$ cat src/rtl/serial_addsub_pkg.sv
// Shared types and constants for the bit-serial adder/subtractor.
// Latency: n/a (declarations only).
// Backpressure: n/a.
package serial_addsub_pkg;

  // Legal operand widths.
  localparam int W_MIN = 2;
  localparam int W_MAX = 64;

  typedef enum logic [1:0] {
    IDLE = 2'd0,
    RUN  = 2'd1,
    DONE = 2'd2
  } state_t;

endpackage

$ cat src/rtl/serial_addsub_if.sv
// Request/result bundle for serial_addsub.
// Latency: n/a (wires only).
// Backpressure: none; start is taken only when the block is not busy.
// Ports: start/sub/a/b driven by the requester (master); busy/done/sum/cout/ovf
//        driven by the block (slave).
interface serial_addsub_if #(
  parameter int W = 8
);
  logic         start;
  logic         sub;
  logic [W-1:0] a;
  logic [W-1:0] b;
  logic         busy;
  logic         done;
  logic [W-1:0] sum;
  logic         cout;
  logic         ovf;

  modport master (
    output start, sub, a, b,
    input  busy, done, sum, cout, ovf
  );

  modport slave (
    input  start, sub, a, b,
    output busy, done, sum, cout, ovf
  );
endinterface

$ cat src/rtl/serial_addsub_fa_bit.sv
// 1-bit full-adder cell, purely combinational.
// Latency: 0 cycles.
// Backpressure: n/a.
// Ports: a, b, cin in; sum, cout out.
module fa_bit (
  input  logic a,
  input  logic b,
  input  logic cin,
  output logic sum,
  output logic cout
);
  assign sum  = a ^ b ^ cin;
  assign cout = (a & b) | (a & cin) | (b & cin);
endmodule

$ cat src/rtl/serial_addsub.sv
// Bit-serial W-bit add/subtract, one bit per cycle LSB first.
// Latency: done pulses W cycles after the accept edge; throughput W+1 cycles.
// Backpressure: start is ignored while busy; accepted in IDLE or DONE.
// Ports: clk, rst_n (async active-low); bus = serial_addsub_if.slave
//        (start/sub/a/b in, busy/done/sum/cout/ovf out).
module serial_addsub
  import serial_addsub_pkg::*;
#(
  parameter int W = 8
) (
  input  logic           clk,
  input  logic           rst_n,
  serial_addsub_if.slave bus
);

  if (W < W_MIN || W > W_MAX) begin : g_bad_w
    $error("serial_addsub: W=%0d outside legal range", W);
  end

  localparam int CW = (W > 2) ? $clog2(W) : 1;
  localparam logic [CW-1:0] CNT_LAST = CW'(W - 1);

  state_t        state_q, state_d;
  logic [CW-1:0] cnt_q, cnt_d;
  logic [W-1:0]  a_q, a_d;
  logic [W-1:0]  b_q, b_d;
  logic [W-1:0]  sum_q, sum_d;
  logic          sub_q, sub_d;
  logic          carry_q, carry_d;
  logic          cout_q, cout_d;
  logic          ovf_q, ovf_d;

  logic          fa_sum;
  logic          fa_cout;
  logic          accept;
  logic          last_bit;

  // Subtraction is a + ~b + 1: b is inverted per bit and the +1 comes from
  // the carry being preset to sub on the accept edge.
  fa_bit u_fa (
    .a    (a_q[0]),
    .b    (b_q[0] ^ sub_q),
    .cin  (carry_q),
    .sum  (fa_sum),
    .cout (fa_cout)
  );

  assign accept   = bus.start && (state_q != RUN);
  assign last_bit = (state_q == RUN) && (cnt_q == CNT_LAST);

  // ---------------- FSM ----------------
  always_ff @(posedge clk or negedge rst_n) begin
    if (!rst_n) state_q <= IDLE;
    else        state_q <= state_d;
  end

  always_comb begin
    state_d = state_q;
    case (state_q)
      IDLE:    if (bus.start) state_d = RUN;
      RUN:     if (cnt_q == CNT_LAST) state_d = DONE;
      DONE:    state_d = bus.start ? RUN : IDLE;
      default: state_d = IDLE;
    endcase
  end

  // ---------------- datapath ----------------
  always_comb begin
    cnt_d   = cnt_q;
    a_d     = a_q;
    b_d     = b_q;
    sub_d   = sub_q;
    carry_d = carry_q;
    sum_d   = sum_q;
    cout_d  = cout_q;
    ovf_d   = ovf_q;

    if (accept) begin
      a_d     = bus.a;
      b_d     = bus.b;
      sub_d   = bus.sub;
      carry_d = bus.sub;
      cnt_d   = '0;
    end else if (state_q == RUN) begin
      // a doubles as the result shifter: each sum bit enters at the MSB as
      // the consumed operand bit leaves at the LSB.
      a_d     = {fa_sum, a_q[W-1:1]};
      b_d     = {1'b0, b_q[W-1:1]};
      carry_d = fa_cout;
      // Counter parks at the terminal count rather than wrapping.
      if (!last_bit) cnt_d = cnt_q + 1'b1;
      if (last_bit) begin
        sum_d  = {fa_sum, a_q[W-1:1]};
        cout_d = fa_cout;
        // carry_q is the carry into the MSB at this point.
        ovf_d  = carry_q ^ fa_cout;
      end
    end
  end

  always_ff @(posedge clk or negedge rst_n) begin
    if (!rst_n) begin
      cnt_q   <= '0;
      a_q     <= '0;
      b_q     <= '0;
      sub_q   <= 1'b0;
      carry_q <= 1'b0;
      sum_q   <= '0;
      cout_q  <= 1'b0;
      ovf_q   <= 1'b0;
    end else begin
      cnt_q   <= cnt_d;
      a_q     <= a_d;
      b_q     <= b_d;
      sub_q   <= sub_d;
      carry_q <= carry_d;
      sum_q   <= sum_d;
      cout_q  <= cout_d;
      ovf_q   <= ovf_d;
    end
  end

  assign bus.busy = (state_q == RUN);
  assign bus.done = (state_q == DONE);
  assign bus.sum  = sum_q;
  assign bus.cout = cout_q;
  assign bus.ovf  = ovf_q;

endmodule

$ cat src/flat_wrapper.sv
// flat-port wrapper written by rule: the top's interface ports become plain ports
module serial_addsub_flat import serial_addsub_pkg::*;
#(
  parameter int W = 8
)
  (clk, rst_n, bus_start, bus_sub, bus_a, bus_b, bus_busy, bus_done, bus_sum, bus_cout, bus_ovf);
  serial_addsub_if #(.W(W)) bus_i ();
  input  logic clk;
  input  logic rst_n;
  input wire logic [$bits(bus_i.start)-1:0] bus_start;
  input wire logic [$bits(bus_i.sub)-1:0] bus_sub;
  input wire logic [$bits(bus_i.a)-1:0] bus_a;
  input wire logic [$bits(bus_i.b)-1:0] bus_b;
  output wire logic [$bits(bus_i.busy)-1:0] bus_busy;
  output wire logic [$bits(bus_i.done)-1:0] bus_done;
  output wire logic [$bits(bus_i.sum)-1:0] bus_sum;
  output wire logic [$bits(bus_i.cout)-1:0] bus_cout;
  output wire logic [$bits(bus_i.ovf)-1:0] bus_ovf;
  assign bus_i.start = bus_start;
  assign bus_i.sub = bus_sub;
  assign bus_i.a = bus_a;
  assign bus_i.b = bus_b;
  assign bus_busy = bus_i.busy;
  assign bus_done = bus_i.done;
  assign bus_sum = bus_i.sum;
  assign bus_cout = bus_i.cout;
  assign bus_ovf = bus_i.ovf;
  serial_addsub #(.W(W)) u_core (.clk(clk), .rst_n(rst_n), .bus(bus_i));
endmodule
$ cat config.mk
export PLATFORM = asap7
export DESIGN_NAME = serial_addsub_flat
export DESIGN_NICKNAME = d
export VERILOG_FILES = /design/src/rtl/serial_addsub_pkg.sv /design/src/rtl/serial_addsub_if.sv /design/src/rtl/serial_addsub_fa_bit.sv /design/src/rtl/serial_addsub.sv /design/src/flat_wrapper.sv
export SDC_FILE = /design/constraint.sdc
export NUM_CORES = 1
export LEC_CHECK = 0
export BUFFER_PORTS_ARGS = -buffer_cell BUFx3_ASAP7_75t_R
export CORE_ASPECT_RATIO = 0.8
export CORE_MARGIN = 1
export CORE_UTILIZATION = 40
export CORNER = WC
export CTS_CLUSTER_SIZE = 30
export DETAILED_ROUTE_END_ITERATION = 16
export HOLD_SLACK_MARGIN = 12.0
export PLACE_DENSITY = 0.72
export SLEW_MARGIN = 5
export SYNTH_ARGS = -nofsm -noshare
export SYNTH_HDL_FRONTEND = slang
export SYNTH_SLANG_ARGS = --single-unit
$ cat constraint.sdc
# times in ps, capacitances in fF
create_clock -name clk -period 350 [get_ports clk]
set_input_delay 35 -clock clk [delete_from_list [all_inputs] [get_ports clk]]
set_output_delay 35 -clock clk [all_outputs]
set_load 1 [all_outputs]
==> flow_results.org, run 1 <==
** Run status
- The run finished with clean final reports.

** Power
- For this design the static power due to leakage is 325.2 nW.
- Sequential fraction of design power :: 0.383
- Clock network power share :: 0.108
- Relative contribution of combinational cells to total power :: 0.508
- Switching share of power :: 0.3540
- In this run the power density over the cells is 14450 mW/mm^2.
- Total power consumption of the routed design :: 0.0004951 W
- Peak VDD IR :: 3.693 mV
- The analysis attributes to net switching a power of 0.0001753 W.
- Internal power component :: 0.0003195 W

** Drt
- In the detailed route, the total length drawn on M4 is 57 um.
- Routed wire length :: 481 um
- The pre-antenna-repair detailed-routing pass consisted of 3 iterations.
- Total number of vias :: 1927
- For this run, design rule violations remaining after detail routing come to 0.
- M3 WL post-DR :: 202 um
- The first routing iteration left 77 violations.
- Routed length on M2 :: 200 um
- Per-cell via count in the routed design :: 5.948
- After detailed routing, the average wire length per cell comes to 1.485 um.
- The count of nets left with antenna violations once routing finished came out at 0.

** Clock tree
- Clock transition at the register clock pins on the worst setup and hold paths after CTS :: 52 ps
- Clk sink count :: 33
- No sink is reached through more buffers than the 2 on the longest clock path.
- Number of buffers inserted during clock tree synthesis :: 5
- TritonCTS built the clock tree.
- Clock insertion delay at the later pin of the skew report :: 78 ps
- Maximum level of the CTS H-tree :: 2
- Root Driver :: BUFx2_ASAP7_75t_R

** Global routing
- Grt ovf :: 0
- The first global-routing pass estimated 798 um of wire.
- Number of global-route vias before repair :: 1723
- Across every metal layer, demand over resource in global routing totals 0.06159.
- Pin count of the biggest net entering global routing :: 34

** Worst setup path
- Type of element capturing the critical path :: output port
- Register-to-register path setup slack :: 7 ps
- Critical Path Source Type :: register
- Worst endpoint data arrival time :: 311 ps
- Among all stages on the critical path, the largest delay is contributed by DFFASRHQNx1_ASAP7_75t_R.
- Among cell families on the critical path, the largest total delay comes from flip-flops.
- Measured in cells, the most critical reg-to-reg path has a length of 4.
- Data required time at the worst endpoint :: 315 ps
- The endpoint identified for the worst register-to-register timing path is u_core.a_q[7].
- RR Startpoint :: u_core.sub_q
- The critical path is of the register to output port type.
- Cell chain of the critical path :: BUFx3 -> INVx4 -> AND2x4 -> BUFx6f
- Slowest stage delay, CP :: 122 ps
- Number of buffer and inverter stages on the critical path :: 3
- Along the worst path, the maximum fanout reaches 4.

** Placement
- The congestion estimate from routability-driven global placement came to 0.5223.
- The placed instances occupy a cell area of 31.54 sq um.
- Port buffering added 31 buffers.
- Final HPWL from detailed placement :: 345.2 um

** Final layout
- Nets@finish :: 292
- 0 antenna diodes ended up in the layout.
- The area growth from synthesis to layout is 33.92%.
- Register area :: 12.51 sq um
- Of the cells placed in the final design, the portion with a size suffix greater than 1 is 0.3971.
- The multi-input combinational cells in the finished layout cover a total of 10.35 sq um.
- Post-layout instance area :: 34.25 sq um
- The layout has 350 filler cells.

** Timing
- The worst pin sits at a relative slew slack of 0.3271.
- In the finished design, the share of the clock period the worst path needs comes to 0.9899.
- For the final database, setup skew stands at 8.210 ps.
- Time the worst path needs with I/O delays and setup :: 346.5 ps
- Setup repair after global routing could not meet its margin everywhere.
- The final count of hold timing violations came to 0.
- Finish-stage setup viols :: 0
- At the pin with the least slew margin, the transition time is 215.3 ps.
- Max frequency :: 2.886 GHz
- Number of pins with negative max-slew slack in the final report :: 0

** Hold path
- The worst hold path was traced through 3 stages.
- The worst hold path terminates at u_core.b_q[7].
- The tightest min-delay check is of the input pin to register type.
- Worst min-delay path startpoint :: bus_b[7]

** Logic synthesis
- For this run, the number of Yosys warnings is 1.
- Synthesized instance count :: 173
- The cell area that synthesis handed to floorplanning was 25.57 sq um.
- Mean instance size in the synthesized netlist :: 0.1478 sq um
- Count of different cell masters after synthesis :: 26
- After synthesis the netlist holds a flip-flop and latch count of 33.
- Seq/Total Area, Yosys :: 0.4892

** Floorplanning
- During I/O placement, the number of pins put on the boundary was 32.
- From bottom edge to top edge, the die measures 9.151 um.
- For this configuration, the core starts out at a cell density of 0.4089.
- Standard cell core area :: 62.55 sq um
- The floorplan step set the die width to 10.94 um.
- Die Area :: 100.1 sq um
- Cell Rows :: 26

** Job
- Number of max-capacitance violations reported :: 0
metrics by stage:
stage                       util  hold slack [ps]  std cells  setup slack [ps]  setup TNS, ps
after floorplan                -            6.752        205             10.09              0
after global placement    0.5042            65.62        291             20.20              0
after detailed placement  0.5042            66.13        291             15.39              0
after CTS                 0.5408            20.72        320            -2.428         -2.428
after global routing      0.5476            17.37        324            -6.299         -13.05
final                     0.5476            23.13        324             3.539              0
how the worst max path moves through the flow:
stage | startpoint | endpoint | slack [ps] | depth (start not counted)
after detailed placement | u_core.sub_q | u_core.bus.ovf | 15 | 5
final | u_core.state_q[1] | bus_done | 4 | 4
after global routing | u_core.state_q[1] | bus_done | -6 | 4
after CTS | u_core.state_q[1] | bus_busy | -2 | 4
after global placement | u_core.sub_q | u_core.bus.ovf | 20 | 5
after floorplan | u_core.b_q[0] | u_core.bus.ovf | 10 | 5
power groups by stage:
stage / logic, W / clock network [W] / registers (W)
6_report: 0.000252 / 0.0000536 / 0.000190
3_3_place_gp: 0.000240 / 0 / 0.000192
5_1_grt: 0.000265 / 0.0000570 / 0.000193
3_5_place_dp: 0.000242 / 0 / 0.000193
4_1_cts: 0.000247 / 0.0000545 / 0.000190
2_1_floorplan: 0.000178 / 0 / 0.000194
worst register-to-register path, stage by stage (launching register included):
cell and delay (ps):
DFFASRHQNx1_ASAP7_75t_R 107, XOR2x2_ASAP7_75t_R 60, FAx1_ASAP7_75t_R 84, INVx1_ASAP7_75t_R 28, OA21x2_ASAP7_75t_R 36
cell type report:
cell class | count | share of cell area
tap | 52 | 0.04427
clock inverter | 2 | 0.004257
multi-input combinational | 91 | 0.3023
sequential | 33 | 0.3653
tie | 33 | 0.04215
clock buffer | 6 | 0.01660
timing repair buffer | 72 | 0.1758
inverter | 35 | 0.04938
logic make-up (layout without fill, tap and decap cells):
family                   after synthesis  in the layout  share of synthesized area
AO/OA/AOI/OAI                         51             51                     0.2440
buffers and inverters                 48            115                     0.1066
AND/OR/NAND/NOR                       37             37                     0.1380
flip-flops                            33             33                     0.4892
XOR/XNOR                               2              2                    0.01254
adder cells (fa/ha/maj)                1              1                   0.007982
other                                  1             33                   0.001710
what timing repair did:
action | CTS | global route
setup endpoints to repair | 2 | 11
hold buffers | 19 | 0
pin swaps | 1 | 0
hold endpoints to repair | 50 | 0
setup buffers | 4 | 4
resized for setup | 4 | 3
registers in the layout, indices dropped and copies added (netlist names):
signal / cells
u_core.sub_q: 1
u_core.cnt_q: 3
u_core.state_q: 2
u_core.bus.sum: 8
u_core.carry_q: 1
u_core.a_q: 8
u_core.bus.cout: 1
u_core.bus.ovf: 1
u_core.b_q: 8
cells in the final DEF, fill, tap and decap left out:
cell and n:
AOI221x1_ASAP7_75t_R 1, BUFx10_ASAP7_75t_R 1, AND2x4_ASAP7_75t_R 1, BUFx6f_ASAP7_75t_R 4, INVx1_ASAP7_75t_R 32, BUFx3_ASAP7_75t_R 33
OA22x2_ASAP7_75t_R 1, INVx3_ASAP7_75t_R 2, OA21x2_ASAP7_75t_R 18, NAND2x1_ASAP7_75t_R 1, AO221x1_ASAP7_75t_R 16, AO21x1_ASAP7_75t_R 2
BUFx2_ASAP7_75t_R 40, OR4x1_ASAP7_75t_R 1, AO22x1_ASAP7_75t_R 2, OA211x2_ASAP7_75t_R 2, INVx4_ASAP7_75t_R 1, TIEHIx1_ASAP7_75t_R 33
NAND2x2_ASAP7_75t_R 1, OR3x1_ASAP7_75t_R 3, XOR2x2_ASAP7_75t_R 2, FAx1_ASAP7_75t_R 1, AND4x1_ASAP7_75t_R 10, NOR2x1_ASAP7_75t_R 19
NOR3x1_ASAP7_75t_R 1, DFFASRHQNx1_ASAP7_75t_R 33, AOI21x1_ASAP7_75t_R 9, INVx2_ASAP7_75t_R 1, INVx8_ASAP7_75t_R 1
metal layers:
layer,GRT usage,up-vias,part of all wire
M7,0,-,0
M6,0,0,0
M5,0.02523,0,0.042
M4,0.02426,20,0.12
M3,0.1008,122,0.42
M2,0.1549,1039,0.42
M1,-,746,-
Yosys cell counts:
master,count,area (sq um)
INVx2_ASAP7_75t_R,1,0.05832
XOR2x2_ASAP7_75t_R,2,0.3208
DFFASRHQNx1_ASAP7_75t_R,33,12.51
AO221x1_ASAP7_75t_R,16,2.333
OA22x2_ASAP7_75t_R,1,0.1458
TIEHIx1_ASAP7_75t_R,1,0.04374
NOR3x1_ASAP7_75t_R,1,0.1604
INVx8_ASAP7_75t_R,1,0.1458
AOI21x1_ASAP7_75t_R,9,1.050
INVx1_ASAP7_75t_R,33,1.443
AOI221x1_ASAP7_75t_R,1,0.2041
NAND2x1_ASAP7_75t_R,1,0.08748
AND2x2_ASAP7_75t_R,1,0.08748
AND4x1_ASAP7_75t_R,10,1.021
FAx1_ASAP7_75t_R,1,0.2041
AO21x1_ASAP7_75t_R,2,0.1750
OR3x1_ASAP7_75t_R,3,0.2624
OR4x1_ASAP7_75t_R,1,0.1021
OA211x2_ASAP7_75t_R,2,0.2333
NOR2x1_ASAP7_75t_R,19,1.662
AO22x1_ASAP7_75t_R,2,0.2624
BUFx2_ASAP7_75t_R,8,0.5832
NAND2x2_ASAP7_75t_R,1,0.1458
BUFx6f_ASAP7_75t_R,1,0.1458
BUFx3_ASAP7_75t_R,4,0.3499
OA21x2_ASAP7_75t_R,18,1.837
No activity file was read; power rests on OpenSTA's default activity.
==> inputs of run 2 (changes only) <==
PLACE_DENSITY = default   (was 0.72)
==> run 2 against run 1 <==
Net effect: maximum frequency decreased by 0.32%; flip-flop and latch count unchanged; sequential power about the same; final area decreased by 0.30%; combinational power about the same; global-route usage increased by 0.21 points; sequential share of layout area increased by 0.11 points; clock skew decreased by 0.65 ps; first-iteration DRC count increased by 30%; critical path type is now register to register; highest routed layer unchanged.
==> flow_results.org, run 2 (synthesis results as in run 1) <==
** Run status
- Status :: finished clean (unchanged)

** Drt
- Routed length on M2 :: 218 um (was 200 um)
- The number of iterations in the first detailed-routing pass was 3 (unchanged).
- The detailed-route via count came to 1928 (was 1927).
- The total DRC errors in the routed layout is 0 (unchanged).
- The per-cell routed wire length came to 1.550 um (was 1.485 um).
- The number of violations reported at the end of detailed-routing iteration 0 is 100 (was 77).
- The sum of M3 wire segment lengths after detailed routing was 225 um (was 202 um).
- The via density per instance was 5.988 (was 5.948).
- Total length of routed M4 wires :: 35 um (was 57 um)
- Routed wire length :: 499 um (was 481 um)
- The remaining number of nets flagged by the antenna check after routing came to 0 (unchanged).

** Power
- Standby leakage power :: 318.9 nW (was 325.2 nW)
- Peak VDD IR :: 3.322 mV (was 3.693 mV)
- The total power density per cell area is 14770 mW/mm^2 (was 14450 mW/mm^2).

** Timing
- Relative slew margins :: 0.2857 (was 0.3271)
- The final count of hold timing violations came to 0 (unchanged).
- Time the worst path needs with I/O delays and setup :: 347.6 ps (was 346.5 ps)
- RSZ-0062 raised after global routing: false (was true).
- The minimum setup slack in the final design is 2.413 ps (was 3.539 ps).
- The total negative setup slack came to 0 ps (unchanged).
- Finish-stage setup viols :: 0 (unchanged)
- The maximum clock frequency came to 2.877 GHz (was 2.886 GHz).
- Ratio of final minimum period to clock period :: 0.9931 (was 0.9899)
- Number of pins with negative max-slew slack in the final report :: 0 (unchanged)
- Post-route clock skew :: 7.563 ps (was 8.210 ps)
- Transition time of the tightest slew-check pin :: 228.6 ps (was 215.3 ps)

** Final layout
- The leading cell type in the layout, fill and taps excluded was BUFx2_ASAP7_75t_R (unchanged).
- The post-route cell area is 34.15 sq um (was 34.25 sq um).
- The post-route non-filler standard cell count was 322 (was 324).
- The synthesis-to-finish area growth was 33.53% (was 33.92%).
- Number of diodes added for antenna fixing :: 0 (unchanged)
- End-of-flow core utilization :: 0.5459 (was 0.5476)
- Leading cell types in the layout, fill and taps excluded :: BUFx2_ASAP7_75t_R (38), BUFx3_ASAP7_75t_R (34), INVx1_ASAP7_75t_R (33), DFFASRHQNx1_ASAP7_75t_R (33), TIEHIx1_ASAP7_75t_R (33) (was BUFx2_ASAP7_75t_R (40), BUFx3_ASAP7_75t_R (33), DFFASRHQNx1_ASAP7_75t_R (33), TIEHIx1_ASAP7_75t_R (33), INVx1_ASAP7_75t_R (32))
- The fraction of final layout cells with drive strength greater than 1 is 0.3889 (was 0.3971).
- Nets@finish :: 290 (was 292)

** Hold path
- The kind of path behind the tightest hold check was input pin to register (unchanged).
- The number of instances on the worst hold path was 3 (unchanged).
- The start point of the worst min-delay path is bus_b[7] (unchanged).
- The worst-case hold path end point is u_core.b_q[7] (unchanged).

** Clock tree
- The maximum clock path buffer count was 2 (unchanged).
- The TritonCTS clock tree is built (unchanged).
- Clock insertion delay at the later pin of the skew report :: 75 ps (was 78 ps)
- The number of levels in the clock H-tree was 2 (unchanged).
- The CTS clock-pin slew for the worst setup and hold paths came to 46 ps (was 52 ps).
- The clock buffer count from CTS is 5 (unchanged).
- The number of clock sinks was 33 (unchanged).
- Root Driver :: BUFx2_ASAP7_75t_R (unchanged)

** Worst setup path
- The reg-to-reg setup timing slack is 2 ps (was 7 ps).
- The number of cells on the critical path came to 5 (was 4).
- The highest net fanout along the worst path came to 2 (was 4).
- The launching instance or port of the critical path is u_core.b_q[0] (was u_core.state_q[1]).
- R2R depth :: 5 (was 4)
- The critical path launch point type is a register (unchanged).
- Slowest stage delay, CP :: 109 ps (was 122 ps)
- Cell chain of the critical path :: XOR2x2 -> FAx1 -> XOR2x2 -> OR4x1 -> OA21x2 (was BUFx3 -> INVx4 -> AND2x4 -> BUFx6f)
- Library cell appearing most often on the critical path :: XOR2x2_ASAP7_75t_R
- Number of buffer and inverter stages on the critical path :: 0 (was 3)
- The worst path required time was 399 ps (was 315 ps).
- The family of cells with the greatest summed delay on the critical path was XOR/XNOR gates (was flip-flops).
- Worst endpoint data arrival time :: 397 ps (was 311 ps)
- The capture instance of the worst register-to-register path was u_core.bus.ovf (was u_core.a_q[7]).
- The endpoint class of the critical path is a register (was output port).
- Setup CP Type :: register to register (was register to output port)
- The launching point of the worst reg2reg path is u_core.b_q[0] (was u_core.sub_q).
- CP max stage cell :: DFFASRHQNx1_ASAP7_75t_R (unchanged)

** Floorplanning
- Chip width :: 10.94 um (unchanged)
- Cell Rows :: 26 (unchanged)
- Standard cell core area :: 62.55 sq um (unchanged)
- The total I/O pin count came to 32 (unchanged).
- Die Area :: 100.1 sq um (unchanged)
- The die height came to 9.151 um (unchanged).
- The effective utilization at floorplan came to 0.4089 (unchanged).

** Global routing
- The largest net degree at the start of global routing is 34 (unchanged).
- The first-pass GRT wire length came to 823 um (was 798 um).
- Number of global-route vias before repair :: 1787 (was 1723)
- Grt ovf :: 0 (unchanged)
- The aggregate global-route resource usage is 0.06372 (was 0.06159).

** Placement
- Port Buffer Count :: 31 (unchanged)
- The pre-CTS setup slack is 10.55 ps (was 15.39 ps).
- Final HPWL from detailed placement :: 347.1 um (was 345.2 um)
- The number of instances in the placed design was 291 (unchanged).
- The total cell area at the placement stage was 31.52 sq um (was 31.54 sq um).
- Global placer's final weighted congestion :: 0.5264 (was 0.5223)

** Job
- The count of max-cap constraint violations is 0 (unchanged).
run 2: layout make-up:
cell class | count | area (sq um)
fillers | 359 | 28.40
flip-flops and latches | 33 | 12.51
multi-input cells | 91 | 10.29
repair buffers | 70 | 5.817
inverters | 35 | 1.648
well taps | 52 | 1.516
tie cells | 33 | 1.443
clock buffers | 8 | 0.9185
run 2: metrics by stage:
| stage | total power, W | hold WS [ps] |
|---|---|---|
| 3_3_place_gp | 0.0004320 | 67.59 |
| 4_1_cts | 0.0005047 | 22.66 |
| 3_5_place_dp | 0.0004339 | 67.36 |
| 2_1_floorplan | 0.0003722 | 6.752 |
| 5_1_grt | 0.0005238 | 18.82 |
| 6_report | 0.0005044 | 25.68 |
run 2: where the power goes:
| group | leakage [nW] | total, W | internal, W | switching (W) |
|---|---|---|---|---|
| sequential | 83.8 | 0.000190 | 0.000156 | 0.0000338 |
| clock | 15.6 | 0.0000641 | 0.0000357 | 0.0000283 |
| combinational | 219 | 0.000250 | 0.000139 | 0.000111 |
run 2: how the worst max path moves through the flow:
stage | end | slack (ps)
6_report | u_core.bus.ovf | 2
3_5_place_dp | u_core.bus.ovf | 11
4_1_cts | u_core.bus.ovf | 3
5_1_grt | u_core.bus.ovf | 0.5
2_1_floorplan | u_core.bus.ovf | 10
3_3_place_gp | u_core.bus.ovf | 16
run 2: metal layers:
layer,GRT usage,share of wire,up-vias
M1,-,-,742
M2,0.1521,0.44,1061
M3,0.1149,0.45,100
M4,0.02068,0.070,25
M5,0.02564,0.040,0
M6,0,0,0
M7,0,0,-
run 2: what timing repair did:
| action | CTS | global route |
|---|---|---|
| setup buffers | 2 | 2 |
| endpoints found under the hold margin | 50 | 0 |
| hold buffers | 19 | 0 |
| pin swaps | 1 | 0 |
| gates resized for setup | 0 | 1 |
| endpoints found under the setup margin | 1 | 6 |
run 2: worst reg2reg max path: stages (launching register included):
cell	delay, ps
DFFASRHQNx1_ASAP7_75t_R	109
XOR2x2_ASAP7_75t_R	63
FAx1_ASAP7_75t_R	33
XOR2x2_ASAP7_75t_R	60
OR4x1_ASAP7_75t_R	25
OA21x2_ASAP7_75t_R	32
